The PDK used here is IHP SG13G2 with a modified .lib file: the timing, capacitance and power values were changed, while the .lef, .gds and wire RC files are unchanged. All results below are for the modified .lib, and differ from what the original PDK gives.

### src/rtl/design_example_pkg.sv
// Shared definitions for the design-example driver: FSM encoding and the
// result a nominal run of the design example produces.
package design_example_pkg;

  typedef enum logic [2:0] {
    S_IDLE     = 3'd0,
    S_START    = 3'd1,
    S_WAIT_CLR = 3'd2,
    S_RUN      = 3'd3,
    S_DONE     = 3'd4
  } state_t;

  // Final A/E and latency of a run started from an idle design example
  localparam logic [3:0] A_DONE  = 4'b1101;
  localparam int         LAT_NOM = 16;

endpackage

### src/rtl/design_example_driver_sat_counter.sv
// Saturating up-counter with synchronous clear. o_cnt_inc is the value the
// counter takes on its next enabled edge, so callers can capture a count
// that includes the current cycle.
module sat_counter #(
  parameter int W   = 8,
  parameter int MAX = 64
) (
  input  logic         clock,
  input  logic         reset_b,
  input  logic         i_clr,
  input  logic         i_en,
  output logic [W-1:0] o_cnt,
  output logic [W-1:0] o_cnt_inc
);

  localparam logic [W-1:0] MAX_V = W'(MAX);

  logic [W-1:0] r_cnt;

  // Saturating increment: holds at MAX instead of wrapping
  always_comb begin
    o_cnt_inc = (r_cnt == MAX_V) ? r_cnt : r_cnt + 1'b1;
  end

  // Count register; clear has priority over enable
  always_ff @(posedge clock or negedge reset_b) begin
    if (!reset_b)   r_cnt <= '0;
    else if (i_clr) r_cnt <= '0;
    else if (i_en)  r_cnt <= o_cnt_inc;
  end

  assign o_cnt = r_cnt;

endmodule

### src/rtl/design_example_driver.sv
// Sole Start source for the design example: takes one command at a time,
// pulses Start, waits for F to clear then set, and returns A/E plus the
// run latency (or a timeout flag) on a valid/ready response port.
module design_example_driver
  import design_example_pkg::*;
#(
  parameter int TIMEOUT = 64,
  parameter int LAT_W   = 8
) (
  input  logic             clock,
  input  logic             reset_b,
  input  logic             cmd_valid,
  output logic             cmd_ready,
  output logic             Start,
  input  logic [3:0]       A_in,
  input  logic             E_in,
  input  logic             F_in,
  output logic             rsp_valid,
  input  logic             rsp_ready,
  output logic [3:0]       rsp_A,
  output logic             rsp_E,
  output logic [LAT_W-1:0] rsp_lat,
  output logic             rsp_timeout,
  output logic [7:0]       run_count
);

  localparam logic [LAT_W-1:0] TMO_V = LAT_W'(TIMEOUT);

  state_t             r_state, w_state_nxt;
  logic               r_start;
  logic [3:0]         r_rsp_A;
  logic               r_rsp_E;
  logic [LAT_W-1:0]   r_rsp_lat;
  logic               r_rsp_timeout;
  logic [7:0]         r_run_count;

  logic               w_accept;
  logic               w_cnt_en;
  logic               w_waiting;
  logic               w_complete;
  logic               w_tmo;
  logic [LAT_W-1:0]   w_cnt;
  logic [LAT_W-1:0]   w_cnt_inc;

  assign w_accept   = (r_state == S_IDLE) && cmd_valid;
  assign w_waiting  = (r_state == S_WAIT_CLR) || (r_state == S_RUN);
  assign w_cnt_en   = (r_state == S_START) || w_waiting;
  assign w_complete = (r_state == S_RUN) && F_in;
  assign w_tmo      = w_waiting && (w_cnt == TMO_V);

  // Latency counter saturates at TIMEOUT, so a completion landing on the
  // timeout cycle still reports TIMEOUT rather than TIMEOUT+1.
  sat_counter #(
    .W   (LAT_W),
    .MAX (TIMEOUT)
  ) u_lat_cnt (
    .clock     (clock),
    .reset_b   (reset_b),
    .i_clr     (w_accept),
    .i_en      (w_cnt_en),
    .o_cnt     (w_cnt),
    .o_cnt_inc (w_cnt_inc)
  );

  // Next-state decode; RUN completion beats timeout, while in WAIT_CLR the
  // timeout beats the move to RUN since nothing has completed yet.
  always_comb begin
    w_state_nxt = r_state;
    case (r_state)
      S_IDLE:     if (cmd_valid) w_state_nxt = S_START;
      S_START:    w_state_nxt = S_WAIT_CLR;
      S_WAIT_CLR: begin
        if (w_tmo)      w_state_nxt = S_DONE;
        else if (!F_in) w_state_nxt = S_RUN;
      end
      S_RUN:      if (F_in || w_tmo) w_state_nxt = S_DONE;
      S_DONE:     if (rsp_ready) w_state_nxt = S_IDLE;
      default:    w_state_nxt = S_IDLE;
    endcase
  end

  // State register and the registered Start pulse (high only in START)
  always_ff @(posedge clock or negedge reset_b) begin
    if (!reset_b) begin
      r_state <= S_IDLE;
      r_start <= 1'b0;
    end else begin
      r_state <= w_state_nxt;
      r_start <= (w_state_nxt == S_START);
    end
  end

  // Result capture; latency counts START through the completing cycle
  always_ff @(posedge clock or negedge reset_b) begin
    if (!reset_b) begin
      r_rsp_A       <= '0;
      r_rsp_E       <= 1'b0;
      r_rsp_lat     <= '0;
      r_rsp_timeout <= 1'b0;
    end else if (w_complete) begin
      r_rsp_A       <= A_in;
      r_rsp_E       <= E_in;
      r_rsp_lat     <= w_cnt_inc;
      r_rsp_timeout <= 1'b0;
    end else if (w_tmo) begin
      r_rsp_A       <= A_in;
      r_rsp_E       <= E_in;
      r_rsp_lat     <= TMO_V;
      r_rsp_timeout <= 1'b1;
    end
  end

  // Completed-response counter, bumped on the response handshake
  always_ff @(posedge clock or negedge reset_b) begin
    if (!reset_b)                             r_run_count <= '0;
    else if ((r_state == S_DONE) && rsp_ready) r_run_count <= r_run_count + 8'd1;
  end

  assign cmd_ready   = (r_state == S_IDLE);
  assign rsp_valid   = (r_state == S_DONE);
  assign Start       = r_start;
  assign rsp_A       = r_rsp_A;
  assign rsp_E       = r_rsp_E;
  assign rsp_lat     = r_rsp_lat;
  assign rsp_timeout = r_rsp_timeout;
  assign run_count   = r_run_count;

endmodule
### config.mk
export PLATFORM = ihp-sg13g2
export DESIGN_NAME = design_example_driver
export DESIGN_NICKNAME = d
export VERILOG_FILES = /design/src/rtl/design_example_pkg.sv /design/src/rtl/design_example_driver_sat_counter.sv /design/src/rtl/design_example_driver.sv
export SDC_FILE = /design/constraint.sdc
export NUM_CORES = 1
export LEC_CHECK = 0
export BUFFER_PORTS_ARGS = -buffer_cell sg13g2_buf_2
export CAP_MARGIN = 30
export CORE_AREA = 18 18 98 85
export CTS_CLUSTER_SIZE = 4
export DETAILED_ROUTE_END_ITERATION = 10
export DIE_AREA = 0 0 116 103
export HOLD_SLACK_MARGIN = 0.15
export LIB_FILES = /design/modified/sg13g2_stdcell_typ_1p20V_25C.lib
export PLACE_DENSITY_LB_ADDON = 0.15
export SLEW_MARGIN = 5
export SYNTH_ARGS = -nofsm -noshare
export SYNTH_HDL_FRONTEND = slang
export SYNTH_SLANG_ARGS = --single-unit
### constraint.sdc
create_clock -name clock -period 2.75 [get_ports clock]
set_input_delay 0 -clock clock [delete_from_list [all_inputs] [get_ports clock]]
set_output_delay 0 -clock clock [all_outputs]
set_load 0.03 [all_outputs]
### ihp-sg13g2_excerpts/config.mk
# From ihp-sg13g2/config.mk (excerpt)
# The design's config.mk overrides what is set with ?=.
export DONT_USE_CELLS += \
sg13g2_lgcp_1 \
sg13g2_sighold \
sg13g2_slgcp_1 \
sg13g2_dfrbp_2
export MIN_ROUTING_LAYER    ?= Metal2
export MAX_ROUTING_LAYER    ?= Metal5
### ihp-sg13g2_excerpts/tech.lef
# From ihp-sg13g2/lef/sg13g2_tech.lef (excerpt)
LAYER Metal2
  TYPE ROUTING ;
  DIRECTION VERTICAL ;
  PITCH 0.48 ;
  WIDTH 0.20 ;
END Metal2
LAYER Metal3
  TYPE ROUTING ;
  DIRECTION HORIZONTAL ;
  PITCH 0.42 ;
  WIDTH 0.20 ;
END Metal3
LAYER Metal4
  TYPE ROUTING ;
  DIRECTION VERTICAL ;
  PITCH 0.48 ;
  WIDTH 0.20 ;
END Metal4
LAYER Metal5
  TYPE ROUTING ;
  DIRECTION HORIZONTAL ;
  PITCH 0.42 ;
  WIDTH 0.20 ;
END Metal5
# From ihp-sg13g2/lef/sg13g2_stdcell.lef (excerpt)
SITE CoreSite
  CLASS CORE ;
  SIZE 0.48 BY 3.78 ;
END CoreSite
### ihp-sg13g2_excerpts/setRC.tcl
# From ihp-sg13g2/setRC.tcl (excerpt)
# kohm/um and pF/um, for estimates until the routed wires are extracted.
set_layer_rc -layer Metal2 -resistance 2.53519E-03 -capacitance 1.69121E-04
set_layer_rc -layer Metal3 -resistance 1.54329E-03 -capacitance 1.82832E-04
set_layer_rc -layer Metal4 -resistance 6.31424E-04 -capacitance 1.66454E-04
set_layer_rc -layer Metal5 -resistance 6.84051E-04 -capacitance 8.57431E-05
set_wire_rc -signal -resistance 2.07259E-03 -capacitance 1.73072E-04
set_wire_rc -clock -resistance 2.48603E-03 -capacitance 1.44812E-04
### ihp-sg13g2_excerpts/modified/cells.lib
/* Modified .lib (not the original IHP SG13G2 values) */
/* Excerpt of the modified library that the flow read. It holds, for a selection of cell families,
   the type with the most total area after synthesis of run 1. It also covers part of the worst
   setup path after layout of run 1. Delay tables are given for some arcs of that path, cut to the
   rows and columns near its slews and loads. Where several tables fit an arc's edges, the slowest
   sets its delay; tables that set no delay on this path are left out. The other tables are samples,
   cut to their first index points. Everything else is left out. */
/* /design/modified/sg13g2_stdcell_typ_1p20V_25C.lib (modified) */
library (sg13g2_stdcell_typ_1p20V_25C) {
  delay_model : table_lookup;
  capacitive_load_unit (1,pf);
  leakage_power_unit : "1pW";
  time_unit : "1ns";
  voltage_unit : "1V";
  nom_voltage : 1.2;
  power_lut_template (POWER_7x7ds1) {
    variable_1 : input_transition_time;
    variable_2 : total_output_net_capacitance;
  }
  lu_table_template (TIMING_DELAY_7x7ds1) {
    variable_1 : input_net_transition;
    variable_2 : total_output_net_capacitance;
  }
  power_lut_template (passive_POWER_7x1ds1) {
    variable_1 : input_transition_time;
  }
  cell (sg13g2_a21o_1) {
    area : 12.7008;
    cell_leakage_power : 175.709;
    pin (X) {
      direction : "output";
      function : "((A1*A2)+B1)";
      timing () {
        related_pin : "A1";
        timing_sense : positive_unate;
        timing_type : combinational;
        cell_rise (TIMING_DELAY_7x7ds1) {
          index_1 ("0.0186, 0.0966, 0.174");
          index_2 ("0.001, 0.0234");
          values ( \
            "0.0686534, 0.128741", \
            "0.0991465, 0.15934", \
            "0.120757, 0.181905" \
          );
        }
      }
      internal_power () {
        related_pin : "B1";
        rise_power (POWER_7x7ds1) {
          index_1 ("0.0186, 0.0966");
          index_2 ("0.001, 0.0234");
          values ( \
            "0.0103172, 0.0110042", \
            "0.00972948, 0.0103125" \
          );
        }
      }
    }
    pin (A1) {
      direction : "input";
      capacitance : 0.00206536;
      rise_capacitance : 0.00205958;
      fall_capacitance : 0.00207114;
    }
    pin (A2) {
      direction : "input";
      capacitance : 0.00213358;
      rise_capacitance : 0.00216706;
      fall_capacitance : 0.00210009;
    }
    pin (B1) {
      direction : "input";
      capacitance : 0.00200004;
      rise_capacitance : 0.00204893;
      fall_capacitance : 0.00195116;
    }
  }
  cell (sg13g2_and2_1) {
    area : 9.072;
    pin (X) {
      direction : "output";
      function : "(A*B)";
      timing () {
        related_pin : "B";
        timing_sense : positive_unate;
        timing_type : combinational;
        cell_fall (TIMING_DELAY_7x7ds1) {
          index_1 ("0.3294, 0.6408, 1.263");
          index_2 ("0.039, 0.0648, 0.108");
          values ( \
            "0.362883, 0.446312, 0.584738", \
            "0.438489, 0.521679, 0.659828", \
            "0.537945, 0.620869, 0.758519" \
          );
        }
      }
    }
    pin (A) {
      direction : "input";
      capacitance : 0.00241543;
      rise_capacitance : 0.00241715;
      fall_capacitance : 0.0024137;
    }
    pin (B) {
      direction : "input";
      capacitance : 0.00240931;
      rise_capacitance : 0.00246002;
      fall_capacitance : 0.0023586;
    }
  }
  cell (sg13g2_and3_2) {
    area : 12.7008;
    cell_leakage_power : 156.957;
    pin (X) {
      direction : "output";
      function : "(A*B*C)";
    }
    pin (A) {
      direction : "input";
      capacitance : 0.00242674;
      rise_capacitance : 0.00242319;
      fall_capacitance : 0.00243028;
    }
    pin (B) {
      direction : "input";
      capacitance : 0.00239776;
      rise_capacitance : 0.00244229;
      fall_capacitance : 0.00235324;
    }
    pin (C) {
      direction : "input";
      capacitance : 0.00240145;
      rise_capacitance : 0.00245666;
      fall_capacitance : 0.00234623;
    }
  }
  cell (sg13g2_buf_4) {
    area : 14.5152;
    cell_leakage_power : 330.607;
    pin (X) {
      direction : "output";
      function : "A";
      timing () {
        related_pin : "A";
        timing_sense : positive_unate;
        timing_type : combinational;
        cell_rise (TIMING_DELAY_7x7ds1) {
          index_1 ("0.0186, 0.0966, 0.174");
          index_2 ("0.001, 0.0936");
          values ( \
            "0.0566902, 0.117178", \
            "0.0900496, 0.151483", \
            "0.113655, 0.177067" \
          );
        }
      }
    }
    pin (A) {
      direction : "input";
      capacitance : 0.00392428;
      rise_capacitance : 0.00409075;
      fall_capacitance : 0.00375782;
    }
  }
  cell (sg13g2_dfrbpq_1) {
    area : 48.9888;
    cell_leakage_power : 449.254;
    pin (Q) {
      direction : "output";
      function : "IQ";
      timing () {
        related_pin : "CLK";
        timing_sense : non_unate;
        timing_type : rising_edge;
        cell_fall (TIMING_DELAY_7x7ds1) {
          index_1 ("0.0186, 0.0966");
          index_2 ("0.001, 0.0234, 0.039, 0.0648");
          values ( \
            "0.202113, 0.273945, 0.319288, 0.394125", \
            "0.251381, 0.323377, 0.3689, 0.443698" \
          );
        }
      }
    }
    pin (CLK) {
      direction : "input";
      capacitance : 0.00265889;
      rise_capacitance : 0.00285058;
      fall_capacitance : 0.00243526;
      internal_power () {
        rise_power (passive_POWER_7x1ds1) {
          index_1 ("0.0186, 0.0966");
          values ( \
            "0.0204366, 0.0197219" \
          );
        }
      }
    }
    pin (D) {
      direction : "input";
      capacitance : 0.00136284;
      rise_capacitance : 0.00135315;
      fall_capacitance : 0.00137253;
    }
    pin (RESET_B) {
      direction : "input";
      capacitance : 0.00488319;
      rise_capacitance : 0.00489273;
      fall_capacitance : 0.00487524;
    }
    ff (IQ,IQN) {
      clear : "RESET_B'";
      clocked_on : "CLK";
      next_state : "D";
    }
  }
  cell (sg13g2_inv_1) {
    area : 5.4432;
    cell_leakage_power : 45.3623;
    pin (Y) {
      direction : "output";
      function : "!(A)";
      timing () {
        related_pin : "A";
        timing_sense : negative_unate;
        timing_type : combinational;
        cell_rise (TIMING_DELAY_7x7ds1) {
          index_1 ("0.0186, 0.0966");
          index_2 ("0.001, 0.0234, 0.039");
          values ( \
            "0.0201534, 0.083199, 0.125574", \
            "0.0390367, 0.124831, 0.168895" \
          );
        }
      }
    }
    pin (A) {
      direction : "input";
      capacitance : 0.00220794;
      rise_capacitance : 0.00224778;
      fall_capacitance : 0.0021681;
    }
  }
  cell (sg13g2_mux2_1) {
    area : 18.144;
    cell_leakage_power : 128.096;
    pin (X) {
      direction : "output";
      function : "(!S*A0)+(S*A1)";
      timing () {
        related_pin : "S";
        timing_sense : negative_unate;
        timing_type : combinational;
        when : "(A0 * !A1)";
        cell_rise (TIMING_DELAY_7x7ds1) {
          index_1 ("0.174, 0.3294, 0.6408");
          index_2 ("0.001, 0.0234");
          values ( \
            "0.17466, 0.24606", \
            "0.204937, 0.276403", \
            "0.246804, 0.318515" \
          );
        }
      }
    }
    pin (A0) {
      direction : "input";
      capacitance : 0.00261372;
      rise_capacitance : 0.00265363;
      fall_capacitance : 0.0025738;
    }
    pin (A1) {
      direction : "input";
      capacitance : 0.00271153;
      rise_capacitance : 0.00275129;
      fall_capacitance : 0.00267178;
    }
    pin (S) {
      direction : "input";
      capacitance : 0.00474729;
      rise_capacitance : 0.00479079;
      fall_capacitance : 0.00470379;
    }
  }
  cell (sg13g2_nand3_1) {
    area : 9.072;
    cell_leakage_power : 53.1827;
    pin (Y) {
      direction : "output";
      function : "!(A*B*C)";
    }
    pin (A) {
      direction : "input";
      capacitance : 0.00270698;
      rise_capacitance : 0.0027408;
      fall_capacitance : 0.00267317;
    }
    pin (B) {
      direction : "input";
      capacitance : 0.00282892;
      rise_capacitance : 0.00292802;
      fall_capacitance : 0.00272983;
    }
    pin (C) {
      direction : "input";
      capacitance : 0.00280042;
      rise_capacitance : 0.00291423;
      fall_capacitance : 0.0026866;
    }
  }
  cell (sg13g2_nand4_1) {
    area : 10.8864;
    pin (Y) {
      direction : "output";
      function : "!(A*B*C*D)";
      timing () {
        related_pin : "C";
        timing_sense : negative_unate;
        timing_type : combinational;
        cell_fall (TIMING_DELAY_7x7ds1) {
          index_1 ("0.0966, 0.174, 0.3294");
          index_2 ("0.001, 0.0234, 0.039");
          values ( \
            "0.130002, 0.356006, 0.508432", \
            "0.152226, 0.388331, 0.541617", \
            "0.185054, 0.446389, 0.604569" \
          );
        }
      }
    }
    pin (A) {
      direction : "input";
      capacitance : 0.00269877;
      rise_capacitance : 0.00272832;
      fall_capacitance : 0.00266921;
    }
    pin (B) {
      direction : "input";
      capacitance : 0.00282972;
      rise_capacitance : 0.00292056;
      fall_capacitance : 0.00273887;
    }
    pin (C) {
      direction : "input";
      capacitance : 0.00284733;
      rise_capacitance : 0.00295011;
      fall_capacitance : 0.00274454;
    }
    pin (D) {
      direction : "input";
      capacitance : 0.00281938;
      rise_capacitance : 0.00293399;
      fall_capacitance : 0.00270477;
    }
  }
  cell (sg13g2_nor3_1) {
    area : 9.072;
    cell_leakage_power : 96.9858;
    pin (Y) {
      direction : "output";
      function : "!(A+B+C)";
    }
    pin (A) {
      direction : "input";
      capacitance : 0.00313142;
      rise_capacitance : 0.00308894;
      fall_capacitance : 0.00317389;
    }
    pin (B) {
      direction : "input";
      capacitance : 0.00314315;
      rise_capacitance : 0.00313316;
      fall_capacitance : 0.00315316;
    }
    pin (C) {
      direction : "input";
      capacitance : 0.00301471;
      rise_capacitance : 0.00309523;
      fall_capacitance : 0.00293419;
    }
  }
  cell (sg13g2_nor4_2) {
    area : 21.7728;
    pin (Y) {
      direction : "output";
      function : "!(A+B+C+D)";
      timing () {
        related_pin : "A";
        timing_sense : negative_unate;
        timing_type : combinational;
        cell_rise (TIMING_DELAY_7x7ds1) {
          index_1 ("0.0966, 0.174, 0.3294");
          index_2 ("0.001, 0.0468");
          values ( \
            "0.146226, 0.440968", \
            "0.164046, 0.46187", \
            "0.188253, 0.498592" \
          );
        }
      }
    }
    pin (A) {
      direction : "input";
      capacitance : 0.00598924;
      rise_capacitance : 0.00592004;
      fall_capacitance : 0.00605842;
    }
    pin (B) {
      direction : "input";
      capacitance : 0.00594585;
      rise_capacitance : 0.0059278;
      fall_capacitance : 0.00596388;
    }
    pin (C) {
      direction : "input";
      capacitance : 0.00589894;
      rise_capacitance : 0.00592816;
      fall_capacitance : 0.00586973;
    }
    pin (D) {
      direction : "input";
      capacitance : 0.00575533;
      rise_capacitance : 0.00594743;
      fall_capacitance : 0.00556323;
    }
  }
  cell (sg13g2_o21ai_1) {
    area : 9.072;
    cell_leakage_power : 70.9184;
    pin (Y) {
      direction : "output";
      function : "!((A1+A2)*B1)";
      timing () {
        related_pin : "A1";
        timing_sense : negative_unate;
        timing_type : combinational;
        cell_rise (TIMING_DELAY_7x7ds1) {
          index_1 ("0.0186, 0.0966, 0.174");
          index_2 ("0.001, 0.0234, 0.039");
          values ( \
            "0.0534732, 0.178902, 0.264787", \
            "0.0762786, 0.204826, 0.290938", \
            "0.0911072, 0.227012, 0.313439" \
          );
        }
      }
    }
    pin (A1) {
      direction : "input";
      capacitance : 0.00256238;
      rise_capacitance : 0.00263278;
      fall_capacitance : 0.00249198;
    }
    pin (A2) {
      direction : "input";
      capacitance : 0.00253886;
      rise_capacitance : 0.00268093;
      fall_capacitance : 0.00239678;
    }
    pin (B1) {
      direction : "input";
      capacitance : 0.00243932;
      rise_capacitance : 0.00250771;
      fall_capacitance : 0.00237093;
    }
  }
  cell (sg13g2_or2_1) {
    area : 9.072;
    cell_leakage_power : 78.1286;
    pin (X) {
      direction : "output";
      function : "(A+B)";
      timing () {
        related_pin : "A";
        timing_sense : positive_unate;
        timing_type : combinational;
        cell_rise (TIMING_DELAY_7x7ds1) {
          index_1 ("0.0186, 0.0966");
          index_2 ("0.001, 0.0234");
          values ( \
            "0.0535484, 0.116224", \
            "0.0888539, 0.152027" \
          );
        }
      }
    }
    pin (A) {
      direction : "input";
      capacitance : 0.00214781;
      rise_capacitance : 0.00213959;
      fall_capacitance : 0.00215603;
    }
    pin (B) {
      direction : "input";
      capacitance : 0.00199849;
      rise_capacitance : 0.0020436;
      fall_capacitance : 0.00195338;
    }
  }
  cell (sg13g2_xnor2_1) {
    area : 14.5152;
    cell_leakage_power : 107.122;
    pin (Y) {
      direction : "output";
      function : "!(A^B)";
      timing () {
        related_pin : "A";
        timing_sense : non_unate;
        timing_type : combinational;
        cell_rise (TIMING_DELAY_7x7ds1) {
          index_1 ("0.0186, 0.0966");
          index_2 ("0.001, 0.0234, 0.039");
          values ( \
            "0.0582038, 0.199464, 0.295691", \
            "0.0876734, 0.233884, 0.330501" \
          );
        }
      }
      internal_power () {
        related_pin : "B";
        rise_power (POWER_7x7ds1) {
          index_1 ("0.0186, 0.0966, 0.174");
          index_2 ("0.001, 0.0234, 0.039");
          values ( \
            "0.00843194, 0.0083969, 0.0082056", \
            "0.00807452, 0.00824163, 0.00820102", \
            "0.00808043, 0.0082564, 0.00819811" \
          );
        }
      }
    }
    pin (A) {
      direction : "input";
      capacitance : 0.00416012;
      rise_capacitance : 0.00418469;
      fall_capacitance : 0.00413556;
    }
    pin (B) {
      direction : "input";
      capacitance : 0.00376535;
      rise_capacitance : 0.00378111;
      fall_capacitance : 0.00374959;
    }
  }
}
The following results are with the modified .lib, not the original.
# --- Use of the excerpt's cells after synthesis of run 1 ---
synth_cell_usage:
  columns: ["cell_type", "n", "area_um2"]
  rows:
  - ["dfrbpq_1", 34, 1665.6]
  - ["xnor2_1", 10, 145.2]
  - ["a21o_1", 8, 101.6]
  - ["o21ai_1", 11, 99.8]
  - ["mux2_1", 5, 90.7]
  - ["nand3_1", 10, 90.7]
  - ["nor3_1", 6, 54.4]
  - ["nand4_1", 4, 43.5]
  - ["and3_2", 3, 38.1]
  - ["buf_4", 2, 29.0]
  - ["inv_1", 4, 21.8]
  - ["nor4_2", 1, 21.8]
  - ["and2_1", 2, 18.1]
  - ["or2_1", 2, 18.1]
  - ["other types (14)", 41, 391.9]
  - ["all cells", 143, 2830.4]

# --- Slew, load and delay along the final worst setup path of run 1 ---
# With extracted wires. A load is pins plus wire; the timer also models wire resistance, so a delay can differ from the table's value at that load.
layout_launch:
  path_kind: "register to register"
  launch_clk_at_ns: 0.1640
layout_arcs:
  columns: ["cell_type", "pins", "edges", "input_wire_delay_ns", "in_slew_ns", "fanout", "output_load_pF", "cell_delay_ns"]
  rows:
  - ["dfrbpq_1", "CLK to Q", "rise to fall", 0.0000, 0.0292, 8, 0.0330, 0.3083]
  - ["nor4_2", "A to Y", "fall to rise", 0.0003, 0.1392, 2, 0.0075, 0.1981]
  - ["nand4_1", "C to Y", "rise to fall", 0.0000, 0.1426, 8, 0.0295, 0.4347]
  - ["and2_1", "B to X", "fall to fall", 0.0003, 0.4279, 8, 0.0436, 0.4014]
  - ["mux2_1", "S to X", "fall to rise", 0.0006, 0.2056, 1, 0.0052, 0.1942]
layout_capture:
  t_arrival_ns: 1.7019
  t_required_ns: 2.7581
  slack_ns: 1.0562

The following results are with the modified .lib, not the original.
==> results of run 1 <==
==> what timing repair did <==
action                     in CTS  in global routing
gates resized for setup         0                  0
hold endpoints to repair       16                  0
hold buffers                    9                  0
setup endpoints to repair       0                  0
==> worst max-delay path, stage by stage, from the launching register on <==
cell and delay (ns):
dfrbpq_1 0.31, nor4_2 0.20, nand4_1 0.43, and2_1 0.40, mux2_1 0.19
==> logic make-up after synthesis <==
| kind of cell | Yosys count |
|---|---|
| DFF | 34 |
| AOI/OAI and AO/OA | 24 |
| and+or+nand+nor | 56 |
| muxes | 5 |
| buffers and inverters | 9 |
| xor gates and xnor gates | 15 |
==> cells in the mapped netlist (2+ instances only) <==
| master | n | area (µm²) |
|---|---|---|
| dfrbpq_1 | 34 | 1666 |
| nand2_1 | 12 | 87.09 |
| o21ai_1 | 11 | 99.79 |
| nand3_1 | 10 | 90.72 |
| xnor2_1 | 10 | 145.2 |
| a21o_1 | 8 | 101.6 |
| nor3_1 | 6 | 54.43 |
| mux2_1 | 5 | 90.72 |
| nor2_1 | 5 | 36.29 |
| xor2_1 | 5 | 72.58 |
| a21oi_1 | 4 | 36.29 |
| inv_1 | 4 | 21.77 |
| nand4_1 | 4 | 43.55 |
| and3_2 | 3 | 38.10 |
| buf_1 | 3 | 21.77 |
| and2_1 | 2 | 18.14 |
| and3_1 | 2 | 25.40 |
| buf_4 | 2 | 29.03 |
| nand2b_1 | 2 | 18.14 |
| nor2b_1 | 2 | 18.14 |
| or2_1 | 2 | 18.14 |
==> metrics by stage <==
stage               area, µm²  power, mW  utilization (%)  setup slack [ns]  hold WS [ns]
finish                   3464      2.651            67.65             1.056        0.2634
global route             3464      2.745            67.65            0.9282        0.2630
CTS                      3464      2.662            67.65             1.055        0.2565
detailed placement       3132      2.341            61.16             1.077        0.1611
global placement         3132      2.321            61.16             1.144        0.1511
floorplan                2830      2.160                -             1.567       0.08287
==> power groups by stage <==
stage / Clock, mW / Combinational [mW] / Sequential, mW
2_1_floorplan: 0 / 0.309 / 1.85
3_3_place_gp: 0 / 0.555 / 1.77
3_5_place_dp: 0 / 0.569 / 1.77
4_1_cts: 0.319 / 0.579 / 1.76
5_1_grt: 0.343 / 0.622 / 1.78
6_report: 0.313 / 0.574 / 1.76
==> cell usage in the layout, fill, tap and decap left out, types with 3 or more instances in the layout <==
cell type       n
mux2_1          5
inv_1           4
nand4_1         4
buf_2          40
nand2_1        12
xnor2_1        10
a21o_1          8
and3_2          3
a21oi_1         4
nor3_1          6
dfrbpq_1       34
nand3_1        10
dlygate4sd3_1   9
xor2_1          5
buf_4           9
nor2_1          5
buf_1           6
o21ai_1        11
==> cell type report <==
| class | count | area, µm² | area share, % |
|---|---|---|---|
| Clock buffer | 15 | 185.1 | 5.343 |
| Inverter | 4 | 21.77 | 0.6286 |
| Multi-Input combinational cell | 100 | 1092 | 31.53 |
| Sequential cell | 34 | 1666 | 48.09 |
| Timing Repair Buffer | 49 | 499.0 | 14.41 |
==> worst min path at each step <==
stage,start,endpoint,slack (ns),cells past startpoint
after detailed placement,rsp_ready,r_state[2],0.16,2
after global placement,rsp_ready,r_state[2],0.15,2
after global routing,rsp_ready,r_state[2],0.26,3
after floorplan,rsp_ready,r_state[2],0.08,1
final,rsp_ready,r_state[2],0.26,3
after CTS,rsp_ready,r_state[2],0.26,3
==> registers in the layout, indices dropped and copies added, names as in the netlist <==
register / count
Start: 1
r_state: 3
run_count: 8
rsp_lat: 8
rsp_timeout: 1
rsp_E: 1
u_lat_cnt.o_cnt: 8
rsp_A: 4
==> routing by layer <==
layer | vias to the layer above | share of wire [%] | wire (µm)
Metal2 | 561 | 55 | 2700
Metal1 | 631 | - | -
Metal5 | - | 0 | 0
Metal3 | 8 | 44 | 2180
Metal4 | 0 | 0.59 | 29
==> tab_implementation.tex, run 1 <==
\begin{tabular}{lr}
\hline
Metric & Value \\
\hline
\multicolumn{2}{l}{\textbf{Routing}} \\
\quad Number of DRC markers after the initial detailed-route iteration & 62 \\
\quad Final ANT Viol Nets & 0 \\
\quad Detailed-route wire length per cell & 24.31 µm \\
\quad Pre-antenna DRT Iters & 4 \\
\quad Drt drc & 0 \\
\quad Routed vias & 1,200 \\
\quad Routed wire length & 4.911 mm \\
\quad Vias per cell & 5.941 \\
\multicolumn{2}{l}{\textbf{Layout}} \\
\quad Fill cell total of the finished layout & 240 \\
\quad Area added between synthesis and finish & 22.37\% \\
\quad Layout Cells excl Fill & around 200 \\
\quad Diodes inserted & 0 \\
\quad Count of nets after finishing & 208 \\
\quad Proportion of layout cells with a drive suffix above 1 & 28.71\% \\
\multicolumn{2}{l}{\textbf{Placement}} \\
\quad Post-DP HPWL & roughly 3.7 mm \\
\quad IO Port Bufs & 34 \\
\quad Placer congestion estimate & 0.5129 \\
\quad Number of instances in the placed design & 178 \\
\multicolumn{2}{l}{\textbf{CTS}} \\
\quad Clock Latency Late Sink & $\sim$0.17 ns \\
\quad Clock tree from TritonCTS & done \\
\quad CTS root buf & buf\_4 \\
\quad Setup Fix Bufs, Post-CTS & 0 \\
\quad CTS clk-pin slew, worst paths & 0.03 ns \\
\quad Clock Sinks & 34 \\
\quad Number of CTS-inserted buffers & 9 \\
\quad Number of buffers on the longest clock path & 2 \\
\quad Number of levels in the clock H-tree & 3 \\
\multicolumn{2}{l}{\textbf{Global routing}} \\
\quad Vias in the first global route & 1,232 \\
\quad Antenna violations before repair & 0 \\
\quad Most Used Layer, Global Route & Metal2 \\
\quad Largest net degree at the start of global routing & 9 \\
\quad Overall global routing resource usage & 6.120\% \\
\quad Metal3 demand-to-capacity share in global routing & 9.046\% \\
\quad Metal4 usage in global routing & 0\% \\
\quad Metal2 track utilization from global routing & 16.49\% \\
\quad Leftover overflow at the end of global routing & 0 \\
\quad Global-route wire length before repair & 8.028 mm \\
\multicolumn{2}{l}{\textbf{Floorplan}} \\
\quad Height of the die & 103 µm \\
\quad Standard-cell row count & 17 \\
\quad Area of the core & slightly above 5000 µm² \\
\quad Tap cell count & 0 \\
\quad \# IOs & 35 \\
\quad Starting utilization of the core area & 55.28\% \\
\quad Die width & 116 µm \\
\quad Floorplan die area & 11,950 µm² \\
\multicolumn{2}{l}{\textbf{Power and ir drop}} \\
\quad Switching fraction of total power & 18.54\% \\
\quad Static Leak & 82.63 nW \\
\quad NetSw & 0.4916 mW \\
\quad Part of the power in the clock network & 11.8\% \\
\quad Cell internal power dissipation & 2.160 mW \\
\quad Seq pwr share & approximately 67\% \\
\quad Power density over cell area & 765.4 nW/µm² \\
\quad Part of the power in combinational logic & 21.7\% \\
\quad Highest ir drop seen on vdd & slightly below 10 mV \\
\multicolumn{2}{l}{\textbf{STA}} \\
\quad Fmax & 590.4 MHz \\
\quad Pins over their fanout limit & 0 \\
\quad Layout Skew & 0.003893 ns \\
\quad Setup TNS & 0 ns \\
\quad Final critical-path required period & $\sim$1.7 ns \\
\quad Setup repair after global routing missed its margin & no \\
\quad Max Slew Vio Count & 0 \\
\quad Actual transition at the worst max-transition pin & 0.4279 ns \\
\quad Final clock period utilization by the worst path & just over 60\% \\
\quad Final-report setup violation count & 0 \\
\quad Slew margin rel. & 82.93\% \\
\quad Endpoints failing hold & 0 \\
\multicolumn{2}{l}{\textbf{Setup path}} \\
\quad Reg-to-reg startpoint & u\_lat\_cnt.o\_cnt[0] \\
\quad Worst Setup SP & u\_lat\_cnt.o\_cnt[0] \\
\quad Capturing point of the worst reg2reg path & rsp\_A[3] \\
\quad Launching element type of the critical path & flop \\
\quad Data arrival at the endpoint of the critical path & between 1.5 and 2 ns \\
\quad Required time of the critical path & 2.76 ns \\
\quad Number of cells traversed by the worst register-to-register path & 4 \\
\quad Kind of end point of the critical path & flop \\
\quad Slack of the worst reg-to-reg path & 1.06 ns \\
\quad Timing endpoint of the critical path & rsp\_A[3] \\
\quad Critical path class & reg2reg \\
\quad Largest fanout of any net on the critical path & 8 \\
\multicolumn{2}{l}{\textbf{Logic synthesis}} \\
\quad XOR/XNOR Fraction of Synth Area & $\sim$7.7\% \\
\quad Number of warnings printed during yosys synthesis & 1 \\
\quad Compound-cell area share of the yosys netlist & 8.781\% \\
\quad Register bit count reported by yosys & 34 \\
\quad Post-synth cell types & 28 \\
\quad Sequential cell area fraction in the yosys report & 58.85\% \\
\quad Most common flop cell mapped by yosys & dfrbpq\_1 \\
\quad Post-Syn Nets & 153 \\
\quad Largest family of logic cells by synthesized area & simple AND/OR/NAND/NOR gates \\
\quad Post-synthesis simple-gate area fraction & 18.91\% \\
\quad Mean instance size in the synthesized netlist & 19.79 µm² \\
\quad Summed instance area of the synthesized netlist & 2830 µm² \\
\quad Cells after synthesis & 143 \\
\quad Mux cell area share after synthesis & 3.205\% \\
\multicolumn{2}{l}{\textbf{Status}} \\
\quad Outcome & complete, no violations \\
\multicolumn{2}{l}{\textbf{Job}} \\
\quad Max Cap Viol & 0 \\
\multicolumn{2}{l}{\textbf{Worst hold path}} \\
\quad Tightest Hold Check Type & in2reg \\
\hline
\end{tabular}
No activity file was read; power rests on OpenSTA's default activity.
==> run 2: changes to the inputs <==
CORE_AREA = 18 18 104 90   (was 18 18 98 85)
DIE_AREA = 0 0 122 108   (was 0 0 116 103)
clock period = 1.5 ns   (was 2.75 ns; I/O delays follow)
The following results are with the modified .lib, not the original.
==> tab_implementation.tex, run 2 (same netlist as run 1, synthesis figures left out) <==
\begin{tabular}{lr}
\hline
Metric & Value \\
\hline
\multicolumn{2}{l}{\textbf{CTS}} \\
\quad Number of buffers on the longest clock path & 2 \\
\quad CTS root buf & buf\_4 \\
\quad Clock tree from TritonCTS & done \\
\quad Post-CTS resize count & 0 \\
\quad Number of CTS-inserted buffers & 9 \\
\quad Number of levels in the clock H-tree & 3 \\
\quad Clock Sinks & 34 \\
\quad CTS clk-pin slew, worst paths & 0.03 ns \\
\quad Clock Latency Late Sink & between 0.15 and 0.2 ns \\
\multicolumn{2}{l}{\textbf{Floorplan}} \\
\quad \# IOs & 35 \\
\quad Starting utilization of the core area & 48.69\% \\
\quad Standard-cell row count & 18 \\
\quad Tap cell count & 0 \\
\quad Floorplan die area & 13,180 µm² \\
\quad Die width & 122 µm \\
\quad Area of the core & 5813 µm² \\
\quad Height of the die & approximately 110 µm \\
\multicolumn{2}{l}{\textbf{Setup path}} \\
\quad Required time of the critical path & roughly 1.5 ns \\
\quad Capturing point of the worst reg2reg path & rsp\_A[3] \\
\quad List of cells traversed by the critical path & nor4\_2 > nand4\_1 > and2\_1 > mux2\_1 \\
\quad Worst Setup SP & u\_lat\_cnt.o\_cnt[1] \\
\quad Slack of the worst reg-to-reg path & 0.16 ns \\
\quad Largest fanout of any net on the critical path & 8 \\
\quad Data arrival at the endpoint of the critical path & 1.36 ns \\
\quad Cell with the largest stage delay on the worst path & and2\_1 \\
\quad Launching element type of the critical path & flop \\
\quad Kind of end point of the critical path & flop \\
\quad Timing endpoint of the critical path & rsp\_A[3] \\
\quad CP peak stage delay & 0.31 ns \\
\quad Critical path class & reg2reg \\
\quad Number of cells traversed by the worst register-to-register path & 4 \\
\quad Reg-to-reg startpoint & u\_lat\_cnt.o\_cnt[1] \\
\multicolumn{2}{l}{\textbf{Routing}} \\
\quad Routed wire length & 4.933 mm \\
\quad Final ANT Viol Nets & 0 \\
\quad Pre-antenna DRT Iters & 4 \\
\quad Number of DRC markers after the initial detailed-route iteration & 44 \\
\quad Routed vias & 1,196 \\
\quad Vias per cell & 5.863 \\
\quad Detailed-route wire length per cell & 24.18 µm \\
\quad Drt drc & 0 \\
\multicolumn{2}{l}{\textbf{Layout}} \\
\quad Proportion of layout cells with a drive suffix above 1 & 28.43\% \\
\quad Commonest cells after routing, fill and taps aside & buf\_2, dfrbpq\_1, nand2\_1 \\
\quad Layout Cells excl Fill & 204 \\
\quad Core utilization of the finished layout & roughly 60\% \\
\quad Count of nets after finishing & 210 \\
\quad Diodes inserted & 0 \\
\quad Most frequent standard cell in the layout excluding fill and tap cells & buf\_2 \\
\quad Area added between synthesis and finish & 22.88\% \\
\multicolumn{2}{l}{\textbf{STA}} \\
\quad Smallest setup slack after layout & 0.1563 ns \\
\quad Pins over their fanout limit & 0 \\
\quad Slew margin rel. & slightly below 90\% \\
\quad Max Slew Vio Count & 0 \\
\quad Layout Skew & 0.005199 ns \\
\quad Fmax & 744.2 MHz \\
\quad Final critical-path required period & 1.344 ns \\
\quad Setup repair after global routing missed its margin & no \\
\quad Endpoints failing hold & 0 \\
\quad Final clock period utilization by the worst path & between 80\% and 90\% \\
\quad Final-report setup violation count & 0 \\
\quad Actual transition at the worst max-transition pin & 0.2990 ns \\
\quad Setup TNS & 0 ns \\
\multicolumn{2}{l}{\textbf{Global routing}} \\
\quad Global-route wire length before repair & 7.812 mm \\
\quad Vias in the first global route & between 1,000 and 1,500 \\
\quad Antenna violations before repair & 0 \\
\quad Largest net degree at the start of global routing & 9 \\
\quad Leftover overflow at the end of global routing & 0 \\
\quad Overall global routing resource usage & under 10\% \\
\multicolumn{2}{l}{\textbf{Placement}} \\
\quad Number of instances in the placed design & 180 \\
\quad Post-DP HPWL & 3.746 mm \\
\quad Post-placement worst setup slack & 0.1580 ns \\
\quad Placer congestion estimate & between 0.4 and 0.5 \\
\quad IO Port Bufs & 34 \\
\multicolumn{2}{l}{\textbf{Status}} \\
\quad Outcome & complete, no violations \\
\multicolumn{2}{l}{\textbf{Worst hold path}} \\
\quad Tightest Hold Check Type & in2reg \\
\multicolumn{2}{l}{\textbf{Job}} \\
\quad Max Cap Viol & 0 \\
\multicolumn{2}{l}{\textbf{Power and ir drop}} \\
\quad Total Power Consumption & 4.877 mW \\
\quad Power density over cell area & 1402 nW/µm² \\
\quad Static Leak & 103.8 nW \\
\quad Highest ir drop seen on vdd & approximately 8.4 mV \\
\hline
\end{tabular}
[run 2: metrics by stage]
stage	hold WS [ns]	instance area, µm²
after floorplan	0.08287	2830
after global placement	0.1610	3146
after detailed placement	0.1575	3146
after CTS	0.2604	3478
after global routing	0.2634	3478
final	0.2659	3478
[run 2: timing repair]
| item | CTS | global route |
|---|---|---|
| hold buffers | 9 | 0 |
| setup buffers | 0 | 0 |
| hold endpoints to repair | 17 | 0 |
[run 2: critical path, delay by kind of cell, from the launching register on]
kind,cells,cell delay (ns)
multiplexers,1,0.19
flip-flops,1,0.29
AND/OR/NAND/NOR,3,0.71
[run 2: final cells by class]
type	instances	area, µm²
inverter	4	21.77
fill	300	2335
timing repair buffer	51	513.5
clock buffer	15	185.1
sequential	34	1666
multi-input combinational	100	1092
[run 2: power breakdown]
part / switching (mW) / internal, mW
combinational: 0.542 / 0.528
sequential: 0.151 / 3.07
clock: 0.218 / 0.367
[run 2: routing by layer]
metal	global-route usage [%]	vias to the layer above	wire (µm)
Metal1	-	639	-
Metal5	0	-	0
Metal3	9.309	15	2378
Metal2	12.62	542	2500
Metal4	0	0	53
[run 2: worst min path at each step]
stage                   start    endpoint  slack, ns  depth (start not counted)
global placement    rsp_ready  r_state[2]       0.16                          2
finish              rsp_ready  r_state[2]       0.27                          3
global route        rsp_ready  r_state[2]       0.26                          3
detailed placement  rsp_ready  r_state[2]       0.16                          2
CTS                 rsp_ready  r_state[2]       0.26                          3
floorplan           rsp_ready  r_state[2]       0.08                          1
==> run 3: changes to the inputs <==
==> constraint.sdc (replaced) <==
create_clock -name clock -period 1.5 [get_ports clock]
set_input_delay 0.3 -clock clock [delete_from_list [all_inputs] [get_ports clock]]
set_output_delay 0.3 -clock clock [all_outputs]
set_load 0.03 [all_outputs]
The following results are with the modified .lib, not the original.
==> tab_implementation.tex, run 3 (same netlist as run 1, synthesis figures left out) <==
\begin{tabular}{lr}
\hline
Metric & Value \\
\hline
\multicolumn{2}{l}{\textbf{STA}} \\
\quad Setup TNS & 0 ns \\
\quad Layout Skew & between 0.003 and 0.004 ns \\
\quad Actual transition at the worst max-transition pin & 0.2990 ns \\
\quad Endpoints failing hold & 0 \\
\quad Slew margin rel. & 88.08\% \\
\quad Final critical-path required period & 1.335 ns \\
\quad Max Slew Vio Count & 0 \\
\quad Final-report setup violation count & 0 \\
\quad Final clock period utilization by the worst path & 89.00\% \\
\quad Pins over their fanout limit & 0 \\
\quad Setup repair after global routing missed its margin & no \\
\quad Fmax & 749.0 MHz \\
\multicolumn{2}{l}{\textbf{CTS}} \\
\quad Clock tree from TritonCTS & done \\
\quad Number of CTS-inserted buffers & 9 \\
\quad Number of levels in the clock H-tree & 3 \\
\quad Number of buffers on the longest clock path & 2 \\
\quad \# hold bufs at CTS & 0 \\
\quad CTS root buf & buf\_4 \\
\quad Setup Fix Bufs, Post-CTS & 0 \\
\quad Clock Sinks & 34 \\
\quad CTS clk-pin slew, worst paths & $\sim$0.030 ns \\
\quad Clock Latency Late Sink & 0.17 ns \\
\quad Post-CTS resize count & 0 \\
\multicolumn{2}{l}{\textbf{Setup path}} \\
\quad List of cells traversed by the critical path & nor4\_2 > nand4\_1 > and2\_1 > mux2\_1 \\
\quad Number of cells traversed by the worst register-to-register path & 4 \\
\quad Critical path class & reg2reg \\
\quad Slack of the worst reg-to-reg path & between 0.15 and 0.2 ns \\
\quad Launching element type of the critical path & flop \\
\quad CP peak stage delay & 0.31 ns \\
\quad Cell with the largest stage delay on the worst path & and2\_1 \\
\quad Capturing point of the worst reg2reg path & rsp\_A[1] \\
\quad Largest fanout of any net on the critical path & 8 \\
\quad Reg-to-reg startpoint & u\_lat\_cnt.o\_cnt[1] \\
\quad Data arrival at the endpoint of the critical path & 1.35 ns \\
\quad Required time of the critical path & 1.52 ns \\
\quad Kind of end point of the critical path & flop \\
\quad Worst Setup SP & u\_lat\_cnt.o\_cnt[1] \\
\multicolumn{2}{l}{\textbf{Worst hold path}} \\
\quad Tightest Hold Check Type & in2reg \\
\quad Instance count along the most critical hold path & 2 \\
\quad Endpoint with the worst hold slack & r\_state[2] \\
\quad Worst hold start & rsp\_ready \\
\multicolumn{2}{l}{\textbf{Floorplan}} \\
\quad Height of the die & between 100 and 150 µm \\
\quad Die width & 122 µm \\
\quad Starting utilization of the core area & 48.69\% \\
\quad Floorplan die area & approximately 13,000 µm² \\
\quad Area of the core & 5813 µm² \\
\quad Tap cell count & 0 \\
\quad \# IOs & 35 \\
\quad Standard-cell row count & 18 \\
\multicolumn{2}{l}{\textbf{Routing}} \\
\quad Drt drc & 0 \\
\quad Vias per cell & 5.995 \\
\quad Detailed-route wire length per cell & between 20 and 30 µm \\
\quad Pre-antenna DRT Iters & 4 \\
\quad Routed wire length & 4.918 mm \\
\quad Number of DRC markers after the initial detailed-route iteration & 78 \\
\quad Final ANT Viol Nets & 0 \\
\quad Routed vias & 1,169 \\
\multicolumn{2}{l}{\textbf{Power and ir drop}} \\
\quad NetSw & 0.9013 mW \\
\quad Highest ir drop seen on vdd & 7.729 mV \\
\quad Seq pwr share & $\sim$66\% \\
\quad Part of the power in combinational logic & 21.6\% \\
\quad Power density over cell area & 1456 nW/µm² \\
\quad Part of the power in the clock network & around an eighth \\
\quad Cell internal power dissipation & 3.951 mW \\
\quad Static Leak & between 100 and 150 nW \\
\quad Switching fraction of total power & 18.57\% \\
\multicolumn{2}{l}{\textbf{Layout}} \\
\quad Diodes inserted & 0 \\
\quad Area added between synthesis and finish & 17.76\% \\
\quad Cell area after layout & 3333 µm² \\
\quad Most frequent standard cell in the layout excluding fill and tap cells & buf\_2 \\
\quad Commonest cells after routing, fill and taps aside & buf\_2, dfrbpq\_1, nand2\_1 \\
\quad Area used by multi-input combinational logic & 1092 µm² \\
\quad Layout Cells excl Fill & 195 \\
\quad Fill cell total of the finished layout & roughly 310 \\
\quad FF+latch area & 1666 µm² \\
\quad Count of nets after finishing & $\sim$200 \\
\quad Proportion of layout cells with a drive suffix above 1 & 30.26\% \\
\multicolumn{2}{l}{\textbf{Global routing}} \\
\quad Most Used Layer, Global Route & Metal2 \\
\quad Global-route wire length before repair & 8.049 mm \\
\quad Antenna violations before repair & 0 \\
\quad Vias in the first global route & approximately 1,300 \\
\quad Leftover overflow at the end of global routing & 0 \\
\quad Metal4 usage in global routing & 0\% \\
\quad Metal3 demand-to-capacity share in global routing & a little under a tenth \\
\quad Overall global routing resource usage & 5.580\% \\
\quad Metal2 track utilization from global routing & a little over an eighth \\
\quad Largest net degree at the start of global routing & 9 \\
\multicolumn{2}{l}{\textbf{Status}} \\
\quad Outcome & complete, no violations \\
\multicolumn{2}{l}{\textbf{Placement}} \\
\quad Instance area at placement & roughly 3100 µm² \\
\quad Placer congestion estimate & between 0.4 and 0.5 \\
\quad IO Port Bufs & 34 \\
\quad Number of instances in the placed design & 180 \\
\quad Post-DP HPWL & about 3.8 mm \\
\multicolumn{2}{l}{\textbf{Job}} \\
\quad Max Cap Viol & 0 \\
\hline
\end{tabular}
==> run 3: changes by cell type in the layout (fill, tap and decap cells not counted), sizes merged <==
cell and change:
dlygate4sd3 -9
==> run 3: worst max-delay path by stage <==
stage,endpoint,slack (ns),cells past startpoint
detailed placement,rsp_A[1],0.19,4
global route,rsp_A[1],0.06,4
finish,rsp_A[1],0.16,4
floorplan,run_count[7],0.32,4
global placement,rsp_A[0],0.24,4
CTS,rsp_A[0],0.18,4
==> run 3: final cells by class <==
class	count	area share [%]
multi-input cells	100	32.77
clock buffers	15	5.553
inverters	4	0.6532
flip-flops and latches	34	49.97
repair buffers	42	11.05
==> run 3: per-stage QoR <==
| step | setup WS, ns | hold WS [ns] | utilization, % | power [mW] |
|---|---|---|---|---|
| after floorplan | 0.3174 | 0.3435 | - | 3.960 |
| after global placement | 0.2380 | 0.3299 | 54.15 | 4.268 |
| after detailed placement | 0.1869 | 0.3378 | 54.15 | 4.300 |
| after CTS | 0.1755 | 0.2691 | 57.33 | 4.875 |
| after global routing | 0.05857 | 0.2547 | 57.33 | 5.037 |
| final | 0.1649 | 0.2737 | 57.33 | 4.852 |
==> run 3: critical path: cells and delay by family (launching register included) <==
| family | cells | cell delay (ns) |
|---|---|---|
| flops | 1 | 0.29 |
| mux | 1 | 0.19 |
| simple gates | 3 | 0.70 |
==> run 3: power groups by stage <==
stage          combinational (mW)  sequential [mW]  clock, mW
2_1_floorplan               0.566             3.39          0
3_3_place_gp                 1.04             3.23          0
4_1_cts                      1.06             3.22      0.591
5_1_grt                      1.15             3.25      0.636
6_report                     1.05             3.22      0.582
3_5_place_dp                 1.06             3.24          0
==> run 3: metal layers <==
layer	wire length [µm]	vias to the layer above
Metal1	-	621
Metal5	5	-
Metal2	2513	529
Metal3	2337	17
Metal4	61	2
